### config.mk
export PLATFORM = ihp-sg13g2
export DESIGN_NAME = oqpsk_frame_sequencer
export DESIGN_NICKNAME = d
export VERILOG_FILES = /design/src/rtl/oqpsk_pkg.sv /design/src/rtl/oqpsk_word_fifo.sv /design/src/rtl/oqpsk_frame_sequencer.sv
export SDC_FILE = /design/constraint.sdc
export NUM_CORES = 1
export LEC_CHECK = 0
export ABC_AREA = 1
export BUFFER_PORTS_ARGS = -buffer_cell sg13g2_buf_4
export CAP_MARGIN = 10
export CORE_MARGIN = 25
export CORE_UTILIZATION = 35
export DETAILED_ROUTE_END_ITERATION = 16
export GPL_ROUTABILITY_DRIVEN = 0
export HOLD_SLACK_MARGIN = 0.08
export SLEW_MARGIN = 20
export SYNTH_ARGS = -nofsm -noshare
export SYNTH_HDL_FRONTEND = slang
export SYNTH_SLANG_ARGS = --single-unit
### constraint.sdc
create_clock -name CLK -period 1.4 [get_ports CLK]
set_input_delay 0.28 -clock CLK [delete_from_list [all_inputs] [get_ports CLK]]
set_output_delay 0.28 -clock CLK [all_outputs]
set_load 0.01 [all_outputs]
### src/rtl/oqpsk_pkg.sv
// Shared types and constants for the OQPSK frame sequencer and its word FIFO.
package oqpsk_pkg;

    localparam int WORD_W    = 32;
    localparam int FLEN_W    = 8;
    localparam int PAY_CNT_W = 13;

    typedef enum logic [2:0] {
        IDLE,
        PRE,
        PAY,
        TAIL,
        DONE
    } state_t;

    function automatic int max_int(input int a, input int b);
        return (a > b) ? a : b;
    endfunction

endpackage

### src/rtl/oqpsk_word_fifo.sv
// Show-ahead synchronous word FIFO; rd_data always presents the oldest stored word.
module oqpsk_word_fifo
    import oqpsk_pkg::*;
#(
    parameter int DEPTH = 2
) (
    input  logic              CLK,
    input  logic              RST,
    input  logic              push,
    input  logic [WORD_W-1:0] wr_data,
    input  logic              pop,
    output logic [WORD_W-1:0] rd_data,
    output logic              full,
    output logic              empty
);

    localparam int AW = $clog2(DEPTH);

    logic [WORD_W-1:0] mem [DEPTH];
    logic [AW-1:0]     wr_ptr;
    logic [AW-1:0]     rd_ptr;
    logic [AW:0]       count;
    logic              do_push;
    logic              do_pop;

    assign full    = (count == (AW+1)'(DEPTH));
    assign empty   = (count == '0);
    assign do_push = push && !full;
    assign do_pop  = pop && !empty;
    assign rd_data = mem[rd_ptr];

    // NOTE: storage is deliberately left unreset; pointers and count alone say what is valid.
    always_ff @(posedge CLK) begin
        if (do_push) mem[wr_ptr] <= wr_data;
    end

    // NOTE: sequential state uses non-blocking assignments so every register samples pre-edge values.
    always_ff @(posedge CLK or negedge RST) begin
        if (!RST) begin
            wr_ptr <= '0;
            rd_ptr <= '0;
            count  <= '0;
        end else begin
            if (do_push) wr_ptr <= wr_ptr + AW'(1);
            if (do_pop)  rd_ptr <= rd_ptr + AW'(1);
            case ({do_push, do_pop})
                2'b10:   count <= count + (AW+1)'(1);
                2'b01:   count <= count - (AW+1)'(1);
                default: count <= count;
            endcase
        end
    end

endmodule

### src/rtl/oqpsk_frame_sequencer.sv
// Frame sequencer feeding the OQPSK modulator: preamble, MSB-first payload words, zero tail.
module oqpsk_frame_sequencer
    import oqpsk_pkg::*;
#(
    parameter int BIT_DIV    = 8,
    parameter int PRE_LEN    = 16,
    parameter int TAIL_LEN   = 12,
    parameter int FIFO_DEPTH = 2
) (
    input  logic              CLK,
    input  logic              RST,
    input  logic              start,
    input  logic [FLEN_W-1:0] frame_len,
    input  logic [WORD_W-1:0] word_data,
    input  logic              word_valid,
    output logic              word_ready,
    output logic              EN,
    output logic              BitIn,
    output logic              busy,
    output logic              done,
    output logic              underrun
);

    localparam int DIV_W = $clog2(BIT_DIV);
    localparam int BC_W  = $clog2(max_int(PRE_LEN, TAIL_LEN) + 1);

    state_t               state;
    logic [DIV_W-1:0]     div;
    logic [BC_W-1:0]      bit_cnt;
    logic [PAY_CNT_W-1:0] pay_cnt;
    logic [FLEN_W-1:0]    flen_q;
    logic [WORD_W-1:0]    shreg;

    logic                 strobe;
    logic                 word_last;
    logic                 frame_last;
    logic                 pop_need;
    logic                 fifo_pop;
    logic                 fifo_full;
    logic                 fifo_empty;
    logic [WORD_W-1:0]    fifo_rd_data;

    oqpsk_word_fifo #(
        .DEPTH(FIFO_DEPTH)
    ) u_fifo (
        .CLK    (CLK),
        .RST    (RST),
        .push   (word_valid),
        .wr_data(word_data),
        .pop    (fifo_pop),
        .rd_data(fifo_rd_data),
        .full   (fifo_full),
        .empty  (fifo_empty)
    );

    assign word_ready = !fifo_full;
    assign strobe     = (div == DIV_W'(BIT_DIV - 1));
    assign word_last  = (pay_cnt[4:0] == 5'd31);
    assign frame_last = word_last && (pay_cnt[PAY_CNT_W-1:5] == flen_q - FLEN_W'(1));

    // A pop that finds the FIFO empty becomes an underrun instead; a same-cycle push is too late.
    // NOTE: every always_comb output gets a default first so no latch can be inferred.
    always_comb begin
        pop_need = 1'b0;
        if (strobe) begin
            case (state)
                PRE:     pop_need = (bit_cnt == BC_W'(PRE_LEN - 1)) && (flen_q != '0);
                PAY:     pop_need = word_last && !frame_last;
                default: pop_need = 1'b0;
            endcase
        end
        fifo_pop = pop_need && !fifo_empty;
    end

    always_ff @(posedge CLK or negedge RST) begin
        if (!RST) begin
            state    <= IDLE;
            div      <= '0;
            bit_cnt  <= '0;
            pay_cnt  <= '0;
            flen_q   <= '0;
            shreg    <= '0;
            EN       <= 1'b0;
            BitIn    <= 1'b0;
            busy     <= 1'b0;
            done     <= 1'b0;
            underrun <= 1'b0;
        end else begin
            if (state inside {PRE, PAY, TAIL}) div <= strobe ? '0 : div + DIV_W'(1);
            else                               div <= '0;

            case (state)
                IDLE: begin
                    if (start) begin
                        state    <= PRE;
                        flen_q   <= frame_len;
                        bit_cnt  <= '0;
                        pay_cnt  <= '0;
                        EN       <= 1'b1;
                        BitIn    <= 1'b1;
                        busy     <= 1'b1;
                        underrun <= 1'b0;
                    end
                end

                PRE: begin
                    if (strobe) begin
                        if (bit_cnt == BC_W'(PRE_LEN - 1)) begin
                            bit_cnt <= '0;
                            if (flen_q == '0 || fifo_empty) begin
                                if (flen_q != '0) underrun <= 1'b1;
                                state <= TAIL;
                                BitIn <= 1'b0;
                            end else begin
                                state <= PAY;
                                shreg <= fifo_rd_data;
                                BitIn <= fifo_rd_data[WORD_W-1];
                            end
                        end else begin
                            bit_cnt <= bit_cnt + BC_W'(1);
                            // Next index is odd exactly when the current one is even.
                            BitIn   <= bit_cnt[0];
                        end
                    end
                end

                PAY: begin
                    if (strobe) begin
                        pay_cnt <= pay_cnt + PAY_CNT_W'(1);
                        if (frame_last) begin
                            state <= TAIL;
                            BitIn <= 1'b0;
                        end else if (word_last) begin
                            if (fifo_empty) begin
                                underrun <= 1'b1;
                                state    <= TAIL;
                                BitIn    <= 1'b0;
                            end else begin
                                shreg <= fifo_rd_data;
                                BitIn <= fifo_rd_data[WORD_W-1];
                            end
                        end else begin
                            shreg <= {shreg[WORD_W-2:0], shreg[WORD_W-1]};
                            BitIn <= shreg[WORD_W-2];
                        end
                    end
                end

                TAIL: begin
                    if (strobe) begin
                        if (bit_cnt == BC_W'(TAIL_LEN - 1)) begin
                            bit_cnt <= '0;
                            state   <= DONE;
                            EN      <= 1'b0;
                            done    <= 1'b1;
                        end else begin
                            bit_cnt <= bit_cnt + BC_W'(1);
                        end
                    end
                end

                DONE: begin
                    state <= IDLE;
                    done  <= 1'b0;
                    busy  <= 1'b0;
                end

                default: state <= IDLE;
            endcase
        end
    end

endmodule

### ihp-sg13g2_excerpts/config.mk
# Excerpt of ihp-sg13g2/config.mk
# A value set with ?= is a default, which the design's own settings replace.
export DONT_USE_CELLS += \
sg13g2_lgcp_1 \
sg13g2_sighold \
sg13g2_slgcp_1 \
sg13g2_dfrbp_2
export IO_PLACER_V ?= Metal2
export IO_PLACER_H ?= Metal3
export CORE_MARGIN ?= 17.5
export PLACE_DENSITY ?= 0.65
export MIN_ROUTING_LAYER    ?= Metal2
export MAX_ROUTING_LAYER    ?= Metal5
### ihp-sg13g2_excerpts/tech.lef
# Excerpt of ihp-sg13g2/lef/sg13g2_tech.lef
LAYER Metal2
  TYPE ROUTING ;
  DIRECTION VERTICAL ;
  PITCH 0.48 ;
  WIDTH 0.20 ;
END Metal2
LAYER Metal3
  TYPE ROUTING ;
  DIRECTION HORIZONTAL ;
  PITCH 0.42 ;
  WIDTH 0.20 ;
END Metal3
LAYER Metal4
  TYPE ROUTING ;
  DIRECTION VERTICAL ;
  PITCH 0.48 ;
  WIDTH 0.20 ;
END Metal4
LAYER Metal5
  TYPE ROUTING ;
  DIRECTION HORIZONTAL ;
  PITCH 0.42 ;
  WIDTH 0.20 ;
END Metal5
# Excerpt of ihp-sg13g2/lef/sg13g2_stdcell.lef
SITE CoreSite
  CLASS CORE ;
  SIZE 0.48 BY 3.78 ;
END CoreSite
### ihp-sg13g2_excerpts/setRC.tcl
# Excerpt of ihp-sg13g2/setRC.tcl
# Resistance in kohm and capacitance in pF, per um of wire. Final timing uses extracted values instead.
set_layer_rc -layer Metal2 -resistance 2.53519E-03 -capacitance 1.69121E-04
set_layer_rc -layer Metal3 -resistance 1.54329E-03 -capacitance 1.82832E-04
set_layer_rc -layer Metal4 -resistance 6.31424E-04 -capacitance 1.66454E-04
set_layer_rc -layer Metal5 -resistance 6.84051E-04 -capacitance 8.57431E-05
set_wire_rc -signal -resistance 2.07259E-03 -capacitance 1.73072E-04
set_wire_rc -clock -resistance 2.48603E-03 -capacitance 1.44812E-04
### ihp-sg13g2_excerpts/cells.lib
/* Excerpt of the cell library that the flow read, with its values unchanged. It holds, for a
   selection of cell families, the type with the most total area after synthesis (run 1). Some cells
   of the worst setup path after layout (run 1) are included. Delay tables are given for some arcs
   of that path, cut to the rows and columns near its slews and loads. Of an arc's conditions, only
   those that set its delay on the path are kept. Everything else is left out. */
/* ihp-sg13g2/lib/sg13g2_stdcell_typ_1p20V_25C.lib */
library (sg13g2_stdcell_typ_1p20V_25C) {
  delay_model : table_lookup;
  capacitive_load_unit (1,pf);
  leakage_power_unit : "1pW";
  time_unit : "1ns";
  voltage_unit : "1V";
  input_threshold_pct_fall : 50;
  input_threshold_pct_rise : 50;
  nom_temperature : 25;
  nom_voltage : 1.2;
  output_threshold_pct_fall : 50;
  output_threshold_pct_rise : 50;
  slew_lower_threshold_pct_fall : 20;
  slew_lower_threshold_pct_rise : 20;
  slew_upper_threshold_pct_fall : 80;
  slew_upper_threshold_pct_rise : 80;
  operating_conditions (sg13g2_stdcell_typ_1p20V_25C) {
    process : 1;
    temperature : 25;
    voltage : 1.2;
  }
  lu_table_template (TIMING_DELAY_7x7ds1) {
    variable_1 : input_net_transition;
    variable_2 : total_output_net_capacitance;
  }
  cell (sg13g2_buf_4) {
    area : 14.5152;
    pin (X) {
      direction : "output";
      function : "A";
      timing () {
        related_pin : "A";
        timing_sense : positive_unate;
        timing_type : combinational;
        cell_rise (TIMING_DELAY_7x7ds1) {
          index_1 ("0.0186, 0.0966");
          index_2 ("0.001, 0.0936, 0.156");
          values ( \
            "0.0708627, 0.146472, 0.190494", \
            "0.112562, 0.189354, 0.233147" \
          );
        }
      }
    }
    pin (A) {
      direction : "input";
      capacitance : 0.00370215;
      rise_capacitance : 0.0038592;
      fall_capacitance : 0.00354511;
    }
  }
  cell (sg13g2_dfrbpq_1) {
    area : 48.9888;
    cell_leakage_power : 510.516;
    pin (Q) {
      direction : "output";
      function : "IQ";
    }
    pin (CLK) {
      direction : "input";
      capacitance : 0.00276968;
      rise_capacitance : 0.00296935;
      fall_capacitance : 0.00253673;
    }
    pin (D) {
      direction : "input";
      capacitance : 0.00141962;
      rise_capacitance : 0.00140953;
      fall_capacitance : 0.00142972;
    }
    pin (RESET_B) {
      direction : "input";
      capacitance : 0.00508666;
      rise_capacitance : 0.00509659;
      fall_capacitance : 0.00507838;
    }
    ff (IQ,IQN) {
      clear : "RESET_B'";
      clocked_on : "CLK";
      next_state : "D";
    }
  }
  cell (sg13g2_dfrbpq_2) {
    area : 50.8032;
    pin (Q) {
      direction : "output";
      function : "IQ";
      timing () {
        related_pin : "CLK";
        timing_sense : non_unate;
        timing_type : rising_edge;
        cell_fall (TIMING_DELAY_7x7ds1) {
          index_1 ("0.0186, 0.0966, 0.174");
          index_2 ("0.001, 0.0468");
          values ( \
            "0.166796, 0.229169", \
            "0.204373, 0.266674", \
            "0.229688, 0.291984" \
          );
        }
      }
    }
    pin (CLK) {
      direction : "input";
      capacitance : 0.00277906;
      rise_capacitance : 0.00297907;
      fall_capacitance : 0.00254571;
    }
    pin (D) {
      direction : "input";
      capacitance : 0.00142328;
      rise_capacitance : 0.00141333;
      fall_capacitance : 0.00143324;
    }
    pin (RESET_B) {
      direction : "input";
      capacitance : 0.00513072;
      rise_capacitance : 0.00514108;
      fall_capacitance : 0.00512209;
    }
    ff (IQ,IQN) {
      clear : "RESET_B'";
      clocked_on : "CLK";
      next_state : "D";
    }
  }
  cell (sg13g2_nand2_1) {
    area : 7.2576;
    cell_leakage_power : 81.2456;
    pin (Y) {
      direction : "output";
      function : "!(A*B)";
    }
    pin (A) {
      direction : "input";
      capacitance : 0.00288593;
      rise_capacitance : 0.00292764;
      fall_capacitance : 0.00284422;
    }
    pin (B) {
      direction : "input";
      capacitance : 0.00297812;
      rise_capacitance : 0.00309603;
      fall_capacitance : 0.0028602;
    }
  }
  cell (sg13g2_nand2b_2) {
    area : 14.5152;
    pin (Y) {
      direction : "output";
      function : "!(!A_N*B)";
      timing () {
        related_pin : "B";
        timing_sense : negative_unate;
        timing_type : combinational;
        cell_fall (TIMING_DELAY_7x7ds1) {
          index_1 ("0.0186, 0.0966");
          index_2 ("0.001, 0.0468");
          values ( \
            "0.0274965, 0.129096", \
            "0.0485484, 0.170376" \
          );
        }
      }
    }
    pin (A_N) {
      direction : "input";
      capacitance : 0.00219968;
      rise_capacitance : 0.00223209;
      fall_capacitance : 0.00216728;
    }
    pin (B) {
      direction : "input";
      capacitance : 0.00561566;
      rise_capacitance : 0.00570838;
      fall_capacitance : 0.00552294;
    }
  }
  cell (sg13g2_nor2_2) {
    area : 10.8864;
    pin (Y) {
      direction : "output";
      function : "!(A+B)";
      timing () {
        related_pin : "B";
        timing_sense : negative_unate;
        timing_type : combinational;
        cell_rise (TIMING_DELAY_7x7ds1) {
          index_1 ("0.0966, 0.174");
          index_2 ("0.001, 0.0234");
          values ( \
            "0.0515849, 0.133242", \
            "0.062146, 0.161613" \
          );
        }
      }
    }
    pin (A) {
      direction : "input";
      capacitance : 0.00580332;
      rise_capacitance : 0.0057576;
      fall_capacitance : 0.00584904;
    }
    pin (B) {
      direction : "input";
      capacitance : 0.00560432;
      rise_capacitance : 0.00575112;
      fall_capacitance : 0.00545751;
    }
  }
  cell (sg13g2_o21ai_1) {
    area : 9.072;
    cell_leakage_power : 126.64;
    pin (Y) {
      direction : "output";
      function : "!((A1+A2)*B1)";
    }
    pin (A1) {
      direction : "input";
      capacitance : 0.00337155;
      rise_capacitance : 0.00346418;
      fall_capacitance : 0.00327892;
    }
    pin (A2) {
      direction : "input";
      capacitance : 0.0033406;
      rise_capacitance : 0.00352754;
      fall_capacitance : 0.00315366;
    }
    pin (B1) {
      direction : "input";
      capacitance : 0.00320963;
      rise_capacitance : 0.00329962;
      fall_capacitance : 0.00311964;
    }
  }
  cell (sg13g2_xnor2_1) {
    area : 14.5152;
    pin (Y) {
      direction : "output";
      function : "!(A^B)";
      timing () {
        related_pin : "B";
        timing_sense : positive_unate;
        timing_type : combinational;
        when : "A";
        cell_fall (TIMING_DELAY_7x7ds1) {
          index_1 ("0.0186, 0.0966, 0.174");
          index_2 ("0.001, 0.0234");
          values ( \
            "0.0719399, 0.16319", \
            "0.103958, 0.197621", \
            "0.124748, 0.219568" \
          );
        }
      }
    }
    pin (A) {
      direction : "input";
      capacitance : 0.00562179;
      rise_capacitance : 0.00565498;
      fall_capacitance : 0.0055886;
    }
    pin (B) {
      direction : "input";
      capacitance : 0.00508831;
      rise_capacitance : 0.00510961;
      fall_capacitance : 0.00506701;
    }
  }
}
Yosys cells after proc, flatten, opt, wreduce, memory -nomap -nowiden
Memories as Yosys holds them, arrays and structs flattened.
Cells that the tools add are included.
{ "word_totals": {"reg_bits": 73, "ram_bits": 64, "inputBits": 44, "out_inout_bits": 6, "wordCells": 144, "mem_count": 1} }
{ "mem_list": {"columns": ["name", "words", "width", "rd", "rd_clocked_by_memory_dff", "wr", "line", "text"], "rows": [
  ["u_fifo.mem", 2, 32, 1, 0, 1, "oqpsk_word_fifo.sv:19", "logic [WORD_W-1:0] mem [DEPTH];"]
]} }
{ "op_classes": {"add_sub_neg": 8, "eq_ne": 27, "n_mux": 61, "n_reduce_logical": 33} }
{ "op_table": {"columns": ["operator", "count"], "rows": [
  ["$mux W32", 7],
  ["$pmux W32 S2", 1],
  ["$mux W3", 11],
  ["$mux W13", 2],
  ["$pmux W13 S2", 1],
  ["$mux W1", 25],
  ["$mux W5", 5],
  ["$ne A2 B2 Y1 const B", 10],
  ["$pmux W5 S3", 1],
  ["$add A13 B1 Y13 const B", 1],
  ["$pmux W3 S4", 1],
  ["$reduce_and A4 Y1", 3],
  ["$reduce_bool A2 Y1", 6],
  ["$eq A5 B4 Y1 const B", 2],
  ["$reduce_and A10 Y1", 1],
  ["$ne A3 B3 Y1 const B", 3],
  ["$reduce_bool A3 Y1", 3],
  ["$eq A8 B8 Y1", 1],
  ["$logic_not A8 Y1", 1],
  ["$pmux W1 S2", 4],
  ["$reduce_and A8 Y1", 1],
  ["$reduce_bool A8 Y1", 1],
  ["$sub A8 B1 Y8 const B", 1],
  ["$reduce_and A7 Y1", 1],
  ["21 further kinds", 36]
]} }

Depth between registers and ports, before layout
Gate-level depths: netlist (run 1).
{ "depth": {"ltp_word": 11, "ltp_mapped": 21, "ltp_nobuf": 19} }

Modules after synthesis
Synthesis (run 1) repeated with hierarchy kept, for this count alone.
{ "hier_totals": {"cells_unflattened": 804, "area_unflattened_um2": 13319.5} }
{ "by_module_without_submodules": {"columns": ["mod", "instances", "cells_per_inst", "area_each_um2", "seq_area_each_um2"], "rows": [
  ["oqpsk_frame_sequencer", 1, 457, 7145.1, 3380.2],
  ["oqpsk_word_fifo", 1, 347, 6174.4, 3331.2]
]} }

Worst setup path after synthesis (run 1)
Ideal clock, no wire load.
{ "synth_path": {"path_kind": "flip-flop to flip-flop", "start": "register state[1]", "end": "register pay_cnt[12]", "arrival_time_ns": 1.362, "t_required_ns": 1.278, "slack_ns": -0.083, "stages_incl_launch_ff": 22, "path_buffers": 2, "synth_period_minus_slack_ns": 1.483, "cell_sequence": "dfrbpq_1 buf_8 inv_4 nor3_2 buf_8 inv_4 nor2_2 inv_2 nor2_2 inv_2 nor2_2 inv_2 nor2_2 inv_2 nor2_2 inv_1 nor2_2 inv_2 nor2_2 inv_2 o21ai_1 o21ai_1"} }
{ "synth_via": {"elab_chain_len": 3, "word_cells_on_any_way": 7, "cone_classes": "eq/ne (3); mux (1); reduce/logical (3)"} }
{ "synth_lines": {"columns": ["item", "line", "text"], "rows": [
  ["start, declared", "oqpsk_frame_sequencer.sv:27", "state_t state;"],
  ["start signal, assigned", "oqpsk_frame_sequencer.sv:77", "state <= IDLE;"],
  ["start signal, assigned", "oqpsk_frame_sequencer.sv:95", "state <= PRE;"],
  ["start signal, assigned", "oqpsk_frame_sequencer.sv:112", "state <= TAIL;"],
  ["$eq A3 B2 Y1 or $logic_not A3 Y1 (tied branches)", "oqpsk_frame_sequencer.sv:92", "case (state)"],
  ["$ne A2 B2 Y1 (no source line) or $reduce_bool A2 Y1 (tied branches)", null, null],
  ["$reduce_and A3 Y1 (no source line)", null, null],
  ["end signal, assigned", "oqpsk_frame_sequencer.sv:129", "pay_cnt <= pay_cnt + PAY_CNT_W'(1);"],
  ["end, declared", "oqpsk_frame_sequencer.sv:30", "logic [PAY_CNT_W-1:0] pay_cnt;"]
]} }
Several ways; a longest one is shown, not always the timed one.
A chain may end at the register's enable or synchronous reset.

Final worst setup path (run 1)
{ "layout_path": {"start": "register flen_q[1]", "end": "register shreg[27]"} }
{ "layout_via": {"elab_chain_len": 5, "word_cells_on_any_way": 8, "cone_classes": "add/sub (1); eq/ne (3); reduce/logical (4)"} }
{ "layout_lines": {"columns": ["item", "line", "text"], "rows": [
  ["start, declared", "oqpsk_frame_sequencer.sv:31", "logic [FLEN_W-1:0] flen_q;"],
  ["start signal, assigned", "oqpsk_frame_sequencer.sv:96", "flen_q <= frame_len;"],
  ["$sub A8 B1 Y8", "oqpsk_frame_sequencer.sv:59", "assign frame_last = word_last && (pay_cnt[PAY_CNT_W-1:5] == flen_q - FLEN_W'(1));"],
  ["$eq A8 B8 Y1", "oqpsk_frame_sequencer.sv:59", null],
  ["$logic_and A1 B1 Y1", "oqpsk_frame_sequencer.sv:59", null],
  ["$ne A2 B2 Y1 (no source line)", null, null],
  ["$reduce_and A7 Y1 (no source line) *", null, null],
  ["end signal, assigned", "oqpsk_frame_sequencer.sv:116", "shreg <= fifo_rd_data;"],
  ["end signal, assigned", "oqpsk_frame_sequencer.sv:139", "shreg <= fifo_rd_data;"],
  ["end signal, assigned", "oqpsk_frame_sequencer.sv:143", "shreg <= {shreg[WORD_W-2:0], shreg[WORD_W-1]};"],
  ["end, declared", "oqpsk_frame_sequencer.sv:32", "logic [WORD_W-1:0] shreg;"]
]} }
Every way passes the cells marked *; elsewhere a longest branch is shown, timed or not.

Cells and area after synthesis (run 1), for the excerpt's cell types
{ "synth_cell_usage": {"columns": ["cell_type", "count", "area_um2"], "rows": [
  ["dfrbpq_1", 137, 6711.5],
  ["nand2_1", 133, 965.3],
  ["o21ai_1", 105, 952.6],
  ["xnor2_1", 15, 217.7],
  ["nor2_2", 9, 98.0],
  ["nand2b_2", 2, 29.0],
  ["other types (24)", 362, 3196.9],
  ["all cells", 763, 12170.9]
]} }

Slew, load and delay along the final worst setup path (run 1)
Extracted parasitics: loads include the wires, and delays are computed at the effective capacitance, not at the whole load.
{ "layout_path_start": {"path_kind": "flip-flop to flip-flop", "launch_clk_at_ns": 0.3616} }
{ "layout_arcs": {"columns": ["cell_type", "pins", "edge_in_out", "input_wire_delay_ns", "input_transition_ns", "fanout", "load_cap_pF", "cell_delay_ns", "out_arrival_ns"], "rows": [
  ["dfrbpq_2", "CLK to Q", "rise to fall", 0.0000, 0.0237, 2, 0.0093, 0.1806, 0.5422],
  ["nor2_2", "A to Y", "fall to rise", 0.0000, 0.0282, 2, 0.0067, 0.0596, 0.6017],
  ["nand3_1", "C to Y", "rise to fall", 0.0000, 0.0470, 2, 0.0092, 0.1170, 0.7187],
  ["nor2_2", "B to Y", "fall to rise", 0.0001, 0.0984, 2, 0.0127, 0.0945, 0.8133],
  ["nand2b_2", "B to Y", "rise to fall", 0.0001, 0.0788, 3, 0.0165, 0.0832, 0.8966],
  ["o21ai_1", "A2 to Y", "fall to rise", 0.0002, 0.0681, 1, 0.0034, 0.0947, 0.9915],
  ["nand2_1", "A to Y", "rise to fall", 0.0000, 0.0761, 1, 0.0058, 0.0702, 1.0617],
  ["xnor2_1", "B to Y", "fall to fall", 0.0000, 0.0531, 2, 0.0063, 0.1078, 1.1696],
  ["nand3_1", "A to Y", "fall to rise", 0.0001, 0.0580, 2, 0.0093, 0.0648, 1.2345],
  ["nand2_1", "A to Y", "rise to fall", 0.0001, 0.0573, 1, 0.0068, 0.0681, 1.3027],
  ["a21oi_2", "B1 to Y", "fall to rise", 0.0001, 0.0604, 3, 0.0337, 0.1550, 1.4577],
  ["buf_2", "A to X", "rise to rise", 0.0007, 0.1626, 3, 0.0177, 0.1405, 1.5989],
  ["buf_4", "A to X", "rise to rise", 0.0002, 0.0506, 8, 0.0313, 0.1128, 1.7118],
  ["nand2_1", "A to Y", "rise to fall", 0.0002, 0.0472, 1, 0.0055, 0.0588, 1.7709],
  ["o21ai_1", "B1 to Y", "fall to rise", 0.0001, 0.0476, 1, 0.0023, 0.0400, 1.8110]
]} }
{ "layout_capture": {"arrival_time_ns": 1.8110, "t_required_ns": 1.6348, "slack_ns": -0.1762} }

==> results of run 1 <==
## sequential cells by signal, indices dropped and copies added, names as in the netlist, 2 cells and up
register and count:
u_fifo.mem 64, shreg 32, u_fifo.count 2, pay_cnt 13
div 3, state 3, flen_q 8, bit_cnt 5
## placed cells by master (no fill, tap or decap), drive strengths merged
cell type / count
buf: 255
dfrbpq: 137
inv: 120
nand2b: 6
and2: 2
tiehi: 64
a22oi: 3
nor2: 50
a21o: 2
nor4: 2
a221oi: 31
nand4: 2
a21oi: 53
xor2: 1
nand3b: 2
nand2: 135
o21ai: 105
nand3: 11
dlygate4sd3: 5
nor3: 13
mux2: 6
nor2b: 32
xnor2: 15
## through the flow
| step | setup WS (ns) | utilization (%) | instance area [um2] |
|---|---|---|---|
| after floorplan | -0.0828 | - | 12700 |
| after global placement | -0.142 | 42.3 | 14300 |
| after detailed placement | -0.172 | 42.3 | 14300 |
| after CTS | -0.144 | 47.6 | 16000 |
| after global routing | -0.374 | 48.1 | 16200 |
| final | -0.176 | 48.1 | 16200 |
## worst register-to-register path, stage delays in order, from the launching register on
cell and delay (ns):
dfrbpq_2 0.18, nor2_2 0.06, nand3_1 0.12, nor2_2 0.09, nand2b_2 0.08, o21ai_1 0.09, nand2_1 0.07, xnor2_1 0.11
nand3_1 0.06, nand2_1 0.07, a21oi_2 0.16, buf_2 0.14, buf_4 0.11, nand2_1 0.06, o21ai_1 0.04
## power groups by stage
stage               logic [uW]  registers [uW]  clock network [uW]
floorplan                 2330            7850                   0
global placement          3360            7970                   0
detailed placement        3430            7990                   0
CTS                       3470            7960                4860
global route              3950            8070                5060
finish                    3480            7940                4810
## Yosys cell counts, drive strengths merged
cell | n | area (um2)
nand3b | 2 | 25.4
xnor2 | 15 | 218
inv | 111 | 631
buf | 43 | 475
nor2 | 50 | 396
nand2 | 135 | 987
a22oi | 3 | 32.5
nor3 | 13 | 132
nand4 | 2 | 21.8
xor2 | 1 | 14.5
a21o | 2 | 25.4
nor4 | 2 | 21.8
o21ai | 105 | 953
a221oi | 31 | 450
tiehi | 1 | 7.26
nand2b | 6 | 65.3
nor2b | 32 | 290
nand3 | 11 | 99.8
dfrbpq | 137 | 6710
mux2 | 6 | 109
and2 | 2 | 18.1
a21oi | 53 | 486
## layer usage
layer,track usage (%),vias to the layer above,share of wire [%],wire (um)
Metal5,0,-,0.27,57
Metal4,0,4,1.7,365
Metal3,8.82,73,44,9410
Metal2,12.4,2381,54,11300
Metal1,-,3112,-,-
## cell families after synthesis
family,share of synthesized area [%]
AND/OR/NAND/NOR,16.9
AO/OA/AOI/OAI,16.0
buffers and inverters,9.09
flip-flops,55.1
XOR/XNOR,1.91
multiplexers,0.894
other,0.0596
## area by class of cell
class / count / area [um2]
inverter: 111 / 642
timing repair buffer: 210 / 2400
tie: 64 / 464
sequential: 137 / 6720
multi-input combinational: 471 / 4420
clock buffer: 50 / 1510
fill: 1993 / 17500
clock inverter: 9 / 49.0
## what timing repair did
item	in CTS	in global routing
hold endpoints to repair	1	4
pin swaps	8	12
hold buffers	1	4
setup buffers	11	6
endpoints found under the setup margin	40	48
resized for setup	21	19
## path summary, 6_finish.rpt
path,end,slack (ns),depth (start not counted)
setup / recovery,shreg[27]$_DFFE_PN0P_,-0.18,14
setup reg to reg,shreg[27]$_DFFE_PN0P_,-0.18,14
hold reg to reg,u_fifo.mem[0][30]$_DFFE_PP_,0.28,2
min in group asynchronous,pay_cnt[4]$_DFFE_PN0P_,0.14,1
hold / removal,u_fifo.mem[1][27]$_DFFE_PP_,0.10,3
max in group asynchronous,u_fifo.wr_ptr$_DFFE_PN0P_,0.83,3
==> summary.txt, run 1 <==
Layout
  • Synthesis-to-finish area growth: 33.1%
  • Layout cell share with drive strength beyond 1: 18.9%
  • Fin cells: 1,052
  • Ant diodes: 0
  • Final net count: 1,088

Global route
  • Largest net degree at the start of global routing: 17
  • First-pass GRT wire length: 34,500 um
  • Initial antenna violation count: 0
  • Congestion Overflow GR: 0
  • Vias in the first global route: 5,912
  • Total global-route track usage: 5.23%

CTS
  • TritonCTS clock tree: done
  • Maximum buffer depth of the clock tree: 3
  • # H-tree levels: 5
  • Num Clock Sinks: 137
  • Cts bufs inserted: 49
  • Worst skew pair latency: 0.37 ns
  • Clk slew on worst S/H paths: 0.03 ns
  • Root buf cell: buf_8

Routing
  • Number of DRC markers in iteration 0: 208
  • Vias: 5,570
  • Post-DRT Antenna Nets: 0
  • Total Routed Length: 21,200 um
  • Wire per inst: 20.1 um
  • Remaining DRCs: 0
  • DR pass1 iterations: 4
  • Vias/cell: 5.29

Setup path
  • WP data required: 1.63 ns
  • CP dominant cell by count: nand2_1
  • Critical path's slowest cell: dfrbpq_2
  • Arrival time at the worst endpoint: 1.81 ns
  • CP cell instances: nor2_2 > nand3_1 > nor2_2 > nand2b_2 > o21ai_1 > nand2_1 > xnor2_1 > nand3_1 > nand2_1 > a21oi_2 > buf_2 > buf_4 > nand2_1 > o21ai_1
  • Worst path buffer plus inverter count: 2
  • R2R Path Start: flen_q[1]$_DFFE_PN0P_
  • Crit. End Element: flop
  • Crit Path Max Fanout: 8
  • Family with the most delay on the worst path: simple AND/OR/NAND/NOR gates
  • CP max stage delay: 0.18 ns
  • Crit Path Class: flop to flop
  • Startpoint Class: flop
  • Critical Path Start: flen_q[1]$_DFFE_PN0P_

Timing
  • Final worst slack: -0.176 ns
  • Fin. max-slew vios: 0
  • Worst-Margin Slew: 0.298 ns
  • Setup total negative slack: -4.62 ns
  • Final period util: 113%
  • RSZ-0062 raised after global routing: true
  • Worst Clk Skew: 0.0108 ns
  • Slew headroom: 88.1%
  • Fmax: 0.634 GHz
  • Setup Viol. Count Final: 39
  • Hold WS: 0.103 ns
  • Max-fanout violation count: 1
  • Final Critical Period: 1.58 ns
  • Hold Vio Cnt, Final: 0

Min path
  • Hold path startpoint: word_data[27]
  • Hold Path Class: input port to flop

Power and ir drop
  • Pleak: 1.20 uW
  • Pwr/cell area: 1000 nW/um2
  • Clk network pwr share: 29.6%
  • Tot Pwr: 16,200 uW
  • Internal power: 12,500 uW
  • Sequential share of power: 48.9%
  • Sw Share: 23.0%
  • Combinational power share: 21.4%
  • VDD IR max: 18.4 mV
  • Switching power: 3730 uW

Synthesis
  • Cells after Synth: 763
  • Synth cell types: 30
  • Mapped cell area: 12,200 um2
  • Register area share after synthesis: 55.1%
  • Syn. warnings: 1
  • Register bit count reported by yosys: 137
  • Mapped Avg Cell Area: 16.0 um2

Floorplanning
  • Tapcell Cnt: 0
  • Core ar.: 33,700 um2
  • Initial Util: 36.1%
  • Die area: 55,900 um2
  • I/O Pins: 50
  • Die Y: 236 um
  • # rows: 48
  • DIE WIDTH: 236 um

Job
  • # Max-Cap Violations: 0

Outcome
  • Failing checks: max-fanout violations, negative setup slack
  • Outcome: finished with violations

Placement
  • Placed insts: 979
  • IO Port Bufs: 49
  • DP HPWL: 16,100 um
No activity file was read; power rests on OpenSTA's default activity.
==> inputs of run 2 (changes only) <==
- SKIP_CTS_REPAIR_TIMING: not set -> 1
==> summary.txt, run 2 (same netlist as run 1, synthesis figures left out) <==
Global route
  • Congestion Overflow GR: 0 (unchanged)
  • First-pass GRT wire length: 34,200 um (was 34,500 um)
  • Total global-route track usage: 5.18% (was 5.23%)
  • Vias in the first global route: 5,871 (was 5,912)
  • Largest net degree at the start of global routing: 17 (unchanged)
  • Initial antenna violation count: 0 (unchanged)

CTS
  • Cts bufs inserted: 49 (unchanged)
  • Num Clock Sinks: 137 (unchanged)
  • Worst skew pair latency: 0.37 ns (about the same)
  • Clk slew on worst S/H paths: 0.02 ns (was 0.03 ns)
  • TritonCTS clock tree: done (unchanged)
  • Maximum buffer depth of the clock tree: 3 (unchanged)
  • # H-tree levels: 5 (unchanged)
  • Root buf cell: buf_8 (unchanged)

Floorplanning
  • I/O Pins: 50 (unchanged)
  • Initial Util: 36.1% (unchanged)
  • # rows: 48 (unchanged)
  • DIE WIDTH: 236 um (unchanged)
  • Die area: 55,900 um2 (unchanged)
  • Tapcell Cnt: 0 (unchanged)
  • Core ar.: 33,700 um2 (unchanged)
  • Die Y: 236 um (unchanged)

Setup path
  • Crit. End Element: flop (unchanged)
  • Critical path's slowest cell: dfrbpq_2 (unchanged)
  • CP max stage delay: 0.19 ns (was 0.18 ns)
  • R2R depth: 22 (was 14)
  • Crit Path Class: flop to flop (unchanged)
  • CP cell instances: nand2_2 > nor3_2 > buf_1 > buf_2 > buf_8 > inv_4 > nor2_2 > inv_2 > nor2_2 > inv_2 > nor2_2 > inv_2 > nor2_2 > inv_2 > nor2_2 > inv_2 > nor2_2 > inv_2 > nor2_2 > inv_2 > o21ai_1 > o21ai_1 (was nor2_2 > nand3_1 > nor2_2 > nand2b_2 > o21ai_1 > nand2_1 > xnor2_1 > nand3_1 > nand2_1 > a21oi_2 > buf_2 > buf_4 > nand2_1 > o21ai_1)
  • CP Depth: 22 (was 14)
  • WP data required: 1.65 ns (was 1.63 ns)
  • Worst path buffer plus inverter count: 11 (was 2)
  • Arrival time at the worst endpoint: 1.84 ns (was 1.81 ns)
  • Startpoint Class: flop (unchanged)
  • Family with the most delay on the worst path: simple AND/OR/NAND/NOR gates (unchanged)
  • Crit Path Max Fanout: 3 (was 8)

Min path
  • Hold-critical path depth: 3 (unchanged)
  • Hold Path Class: input port to flop (unchanged)

Routing
  • Remaining DRCs: 0 (unchanged)
  • Number of DRC markers in iteration 0: 174 (was 208)
  • Vias: 5,585 (was 5,570)
  • Vias/cell: 5.31 (was 5.29)
  • DR pass1 iterations: 5 (was 4)
  • Wire per inst: 20.1 um (about the same)
  • Total Routed Length: 21,100 um (was 21,200 um)
  • Post-DRT Antenna Nets: 0 (unchanged)

Timing
  • Hold WS: 0.102 ns (was 0.103 ns)
  • Final period util: 114% (was 113%)
  • Setup Viol. Count Final: 42 (was 39)
  • Fin. max-slew vios: 0 (unchanged)
  • RSZ-0062 raised after global routing: true (unchanged)
  • Worst Clk Skew: 0.00841 ns (was 0.0108 ns)
  • Slew headroom: 88.7% (was 88.1%)
  • Fmax: 0.626 GHz (was 0.634 GHz)
  • Final worst slack: -0.196 ns (was -0.176 ns)
  • Hold Vio Cnt, Final: 0 (unchanged)
  • Final Critical Period: 1.60 ns (was 1.58 ns)
  • Max-fanout violation count: 1 (unchanged)
  • Worst-Margin Slew: 0.283 ns (was 0.298 ns)

Layout
  • Ant diodes: 0 (unchanged)
  • Layout cell share with drive strength beyond 1: 18.6% (was 18.9%)
  • Final net count: 1,087 (was 1,088)
  • Final Core Density: 47.8% (was 48.1%)
  • Commonest non-fill, non-tap cell in the layout: dfrbpq_1 (unchanged)
  • Synthesis-to-finish area growth: 32.3% (was 33.1%)
  • Number of flip-flops in the largest register: 64 (unchanged)
  • Most frequent cells in the layout: dfrbpq_1, nand2_1, inv_1 (unchanged)
  • Most flop-heavy register: u_fifo.mem (unchanged)
  • Largest regs: u_fifo.mem (64), shreg (32), pay_cnt (13) (unchanged)
  • FILL cells: 2,007 (was 1,993)

Outcome
  • Outcome: finished with violations (unchanged)
  • Failing checks: max-fanout violations, negative setup slack (unchanged)

Power and ir drop
  • VDD IR max: 18.4 mV (about the same)
  • Internal power: 12,500 uW (about the same)
  • Tot Pwr: 16,200 uW (about the same)
  • Clk network pwr share: 29.7% (was 29.6%)
  • Pleak: 1.20 uW (about the same)
  • Pwr/cell area: 1010 nW/um2 (was 1000 nW/um2)
  • Combinational power share: 21.3% (was 21.4%)
  • Switching power: 3720 uW (was 3730 uW)
  • Sequential share of power: 49.0% (was 48.9%)
  • Sw Share: 23.0% (about the same)

Placement
  • Dpl ws: -0.172 ns (unchanged)
  • DP HPWL: 16,100 um (unchanged)
  • IO Port Bufs: 49 (unchanged)

Job
  • # Max-Cap Violations: 0 (unchanged)
run 2: cell types whose count changed in the layout (fill, tap and decap cells not counted), moves of 2 or more:
cell and delta:
buf_16 -3, buf_2 -2, nand2_2 -4, buf_4 +2, nand2_1 +4
run 2: power by group through the flow:
stage	combinational, uW	sequential (uW)	clock [uW]
after floorplan	2330	7850	0
after global placement	3360	7970	0
after detailed placement	3430	7990	0
after CTS	3460	7960	4860
after global routing	3930	8080	5050
final	3460	7950	4810
run 2: tightest hold or removal path, stage by stage:
cell and delay [ns]:
buf_4 0.06, nor2_1 0.06, a21oi_1 0.04
run 2: path summary, 6_finish.rpt:
| kind | startpoint | endpoint | slack [ns] |
|---|---|---|---|
| setup / recovery | pay_cnt[0]$_DFFE_PN0P_ | pay_cnt[12]$_DFFE_PN0P_ | -0.20 |
| hold / removal | frame_len[2] | flen_q[2]$_DFFE_PN0P_ | 0.10 |
| setup reg to reg | pay_cnt[0]$_DFFE_PN0P_ | pay_cnt[12]$_DFFE_PN0P_ | -0.20 |
| hold reg to reg | u_fifo.mem[0][30]$_DFFE_PP_ | u_fifo.mem[0][30]$_DFFE_PP_ | 0.28 |
| max in group asynchronous | RST | u_fifo.wr_ptr$_DFFE_PN0P_ | 0.83 |
| min in group asynchronous | RST | pay_cnt[4]$_DFFE_PN0P_ | 0.14 |
run 2: per-stage QoR:
step	instances	area, um2	TNS, ns
2_1_floorplan	826	12700	-1.69
3_3_place_gp	979	14300	-4.19
3_5_place_dp	979	14300	-4.88
4_1_cts	1038	15800	-5.42
5_1_grt	1051	16100	-13.78
6_report	1051	16100	-4.81
run 2: layer usage:
metal   routed length, um  up-vias  GRT usage (%)  share of wire [%]
Metal5                  4        -              0              0.019
Metal3               9450       79           8.79                 45
Metal4                416        2              0                2.0
Metal2              11300     2398           12.3                 53
Metal1                  -     3106              -                  -
run 2: layout make-up:
cell class | count | area (um2) | area share (%)
clock inverter | 9 | 49.0 | 0.304
tie | 64 | 464 | 2.88
multi-input combinational | 471 | 4410 | 27.4
timing repair buffer | 209 | 2300 | 14.3
sequential | 137 | 6720 | 41.7
inverter | 111 | 644 | 4.00
clock buffer | 50 | 1510 | 9.39
==> inputs of run 3 (changes only) <==
- SKIP_LAST_GASP: not set -> 1
- SLEW_MARGIN: 20 -> 10
==> summary.txt, run 3 (same netlist as run 1, synthesis figures left out) <==
CTS
  • TritonCTS clock tree: done (unchanged)
  • Root buf cell: buf_8 (unchanged)
  • Clk slew on worst S/H paths: 0.02 ns (about the same)
  • Num Clock Sinks: 137 (unchanged)
  • Worst skew pair latency: 0.37 ns (about the same)
  • Cts bufs inserted: 49 (unchanged)
  • # H-tree levels: 5 (unchanged)
  • Maximum buffer depth of the clock tree: 3 (unchanged)

Setup path
  • Crit Path Class: flop to flop (unchanged)
  • CP cell instances: nand2_2 > nor3_2 > buf_1 > buf_2 > buf_8 > inv_4 > nor2_2 > inv_2 > nor2_2 > inv_2 > nor2_2 > inv_2 > nor2_2 > inv_2 > nor2_2 > inv_2 > nor2_2 > inv_2 > nor2_2 > inv_2 > o21ai_1 > o21ai_1 (unchanged)
  • R2R depth: 22 (unchanged)
  • WP data required: 1.65 ns (about the same)
  • Startpoint Class: flop (unchanged)
  • Family with the most delay on the worst path: simple AND/OR/NAND/NOR gates (unchanged)
  • CP Depth: 22 (unchanged)
  • CP max stage delay: 0.19 ns (about the same)
  • R2R Path End: pay_cnt[12]$_DFFE_PN0P_ (unchanged)
  • Crit. End Element: flop (unchanged)
  • Critical path's slowest cell: dfrbpq_2 (unchanged)
  • Arrival time at the worst endpoint: 1.83 ns (was 1.84 ns)
  • Reg2reg setup slack: -0.18 ns (was -0.20 ns)
  • Crit Path Max Fanout: 3 (unchanged)
  • Worst path buffer plus inverter count: 11 (unchanged)
  • R2R Path Start: pay_cnt[0]$_DFFE_PN0P_ (unchanged)

Placement
  • Placed insts: 979 (unchanged)
  • DP HPWL: 16,100 um (unchanged)
  • Placement Cell Area: 14,300 um2 (unchanged)
  • IO Port Bufs: 49 (unchanged)

Floorplanning
  • Core ar.: 33,700 um2 (unchanged)
  • I/O Pins: 50 (unchanged)
  • Die Y: 236 um (unchanged)
  • Die area: 55,900 um2 (unchanged)
  • # rows: 48 (unchanged)
  • DIE WIDTH: 236 um (unchanged)
  • Initial Util: 36.1% (unchanged)
  • Tapcell Cnt: 0 (unchanged)

Power and ir drop
  • Pwr/cell area: 1010 nW/um2 (about the same)
  • VDD IR max: 18.4 mV (about the same)
  • Pleak: 1.21 uW (was 1.20 uW)

Outcome
  • Outcome: finished with violations (unchanged)
  • Failing checks: max-fanout violations, negative setup slack (unchanged)

Timing
  • Slew headroom: 88.4% (was 88.7%)
  • Final Critical Period: 1.58 ns (was 1.60 ns)
  • Worst Clk Skew: 0.00746 ns (was 0.00841 ns)
  • Setup Viol. Count Final: 40 (was 42)
  • RSZ-0062 raised after global routing: true (unchanged)
  • Max-fanout violation count: 1 (unchanged)
  • Worst-Margin Slew: 0.291 ns (was 0.283 ns)
  • Fin. max-slew vios: 0 (unchanged)
  • Final worst slack: -0.183 ns (was -0.196 ns)
  • Fmax: 0.632 GHz (was 0.626 GHz)
  • Hold Vio Cnt, Final: 0 (unchanged)
  • Final period util: 113% (was 114%)

Layout
  • Commonest non-fill, non-tap cell in the layout: dfrbpq_1 (unchanged)
  • Largest regs: u_fifo.mem (64), shreg (32), pay_cnt (13) (unchanged)
  • Fin cells: 1,051 (unchanged)
  • Final net count: 1,087 (unchanged)
  • Seq. cell area: 6720 um2 (unchanged)
  • Most frequent cells in the layout: dfrbpq_1, nand2_1, buf_1 (was dfrbpq_1, nand2_1, inv_1)
  • Most flop-heavy register: u_fifo.mem (unchanged)
  • Final instance area: 16,100 um2 (about the same)
  • Synthesis-to-finish area growth: 32.0% (was 32.3%)
  • Layout cell share with drive strength beyond 1: 17.7% (was 18.6%)
  • Ant diodes: 0 (unchanged)
  • Multi-input gate area: 4380 um2 (was 4410 um2)
  • Number of flip-flops in the largest register: 64 (unchanged)
  • FILL cells: 2,003 (was 2,007)

Routing
  • Total Routed Length: 21,100 um (about the same)
  • Remaining DRCs: 0 (unchanged)
  • Vias/cell: 5.34 (was 5.31)
  • Vias: 5,610 (was 5,585)
  • Post-DRT Antenna Nets: 0 (unchanged)
  • DR pass1 iterations: 4 (was 5)
  • Wire per inst: 20.1 um (about the same)
  • Number of DRC markers in iteration 0: 178 (was 174)

Min path
  • Hold-critical path depth: 3 (unchanged)
  • Hold path startpoint: frame_len[2] (unchanged)
  • Worst Hold End: flen_q[2]$_DFFE_PN0P_ (unchanged)
  • Hold Path Class: input port to flop (unchanged)

Global route
  • Congestion Overflow GR: 0 (unchanged)
  • Total global-route track usage: 5.18% (unchanged)
  • Largest net degree at the start of global routing: 17 (unchanged)
  • First-pass GRT wire length: 34,200 um (unchanged)
  • Vias in the first global route: 5,871 (unchanged)
  • Initial antenna violation count: 0 (unchanged)

Job
  • # Max-Cap Violations: 0 (unchanged)
run 3: changes by cell type in the layout (fill, tap and decap cells not counted):
cell and delta:
buf_1 +4, buf_2 -4, nor3_1 +3, nor3_2 -3, nor2_1 +2, nor2_2 -2
run 3: through the flow:
| step | setup TNS [ns] | setup slack, ns | total power (uW) | hold slack [ns] | utilization [%] |
|---|---|---|---|---|---|
| floorplan | -1.69 | -0.0828 | 10200 | 0.262 | - |
| global placement | -4.19 | -0.142 | 11300 | 0.276 | 42.3 |
| detailed placement | -4.88 | -0.172 | 11400 | 0.280 | 42.3 |
| CTS | -5.42 | -0.197 | 16300 | 0.0674 | 46.9 |
| global route | -13.88 | -0.373 | 17100 | 0.0813 | 47.7 |
| finish | -4.99 | -0.183 | 16200 | 0.102 | 47.7 |
run 3: metal layers:
| layer | routed length [um] | vias up | share of wire (%) | GRT usage, % |
|---|---|---|---|---|
| Metal1 | - | 3107 | - | - |
| Metal2 | 11300 | 2426 | 53 | 12.3 |
| Metal3 | 9410 | 75 | 45 | 8.79 |
| Metal4 | 401 | 2 | 1.9 | 0 |
| Metal5 | 4 | - | 0.019 | 0 |
run 3: final cells by class:
class | instances | share of cell area (%)
clock buffer | 50 | 9.41
clock inverter | 9 | 0.305
inverter | 111 | 4.01
multi-input combinational | 471 | 27.3
sequential | 137 | 41.8
tie | 64 | 2.89
timing repair buffer | 209 | 14.3
run 3: worst max-delay path by stage:
stage                           start                      end
3_5_place_dp    flen_q[1]$_DFFE_PN0P_    shreg[28]$_DFFE_PN0P_
4_1_cts         flen_q[1]$_DFFE_PN0P_    shreg[28]$_DFFE_PN0P_
2_1_floorplan    state[1]$_DFFE_PN0P_  pay_cnt[12]$_DFFE_PN0P_
3_3_place_gp    flen_q[1]$_DFFE_PN0P_    shreg[28]$_DFFE_PN0P_
6_report       pay_cnt[0]$_DFFE_PN0P_  pay_cnt[12]$_DFFE_PN0P_
5_1_grt         flen_q[0]$_DFFE_PN0P_    shreg[22]$_DFFE_PN0P_
run 3: worst register-to-register path: stages (launching register included):
cell	delay [ns]
dfrbpq_2	0.19
nand2_2	0.07
nor3_2	0.12
buf_1	0.10
buf_2	0.08
buf_8	0.07
inv_4	0.02
nor2_2	0.05
inv_2	0.03
nor2_2	0.06
inv_2	0.03
nor2_2	0.06
inv_2	0.04
nor2_2	0.06
inv_2	0.03
nor2_2	0.06
inv_2	0.03
nor2_2	0.06
inv_2	0.03
nor2_2	0.06
inv_2	0.04
o21ai_1	0.11
o21ai_1	0.07
run 3: power by group:
part | switching, uW | total (uW) | internal (uW)
clock network | 1400 | 4810 | 3410
registers | 478 | 7950 | 7470
logic | 1840 | 3460 | 1620
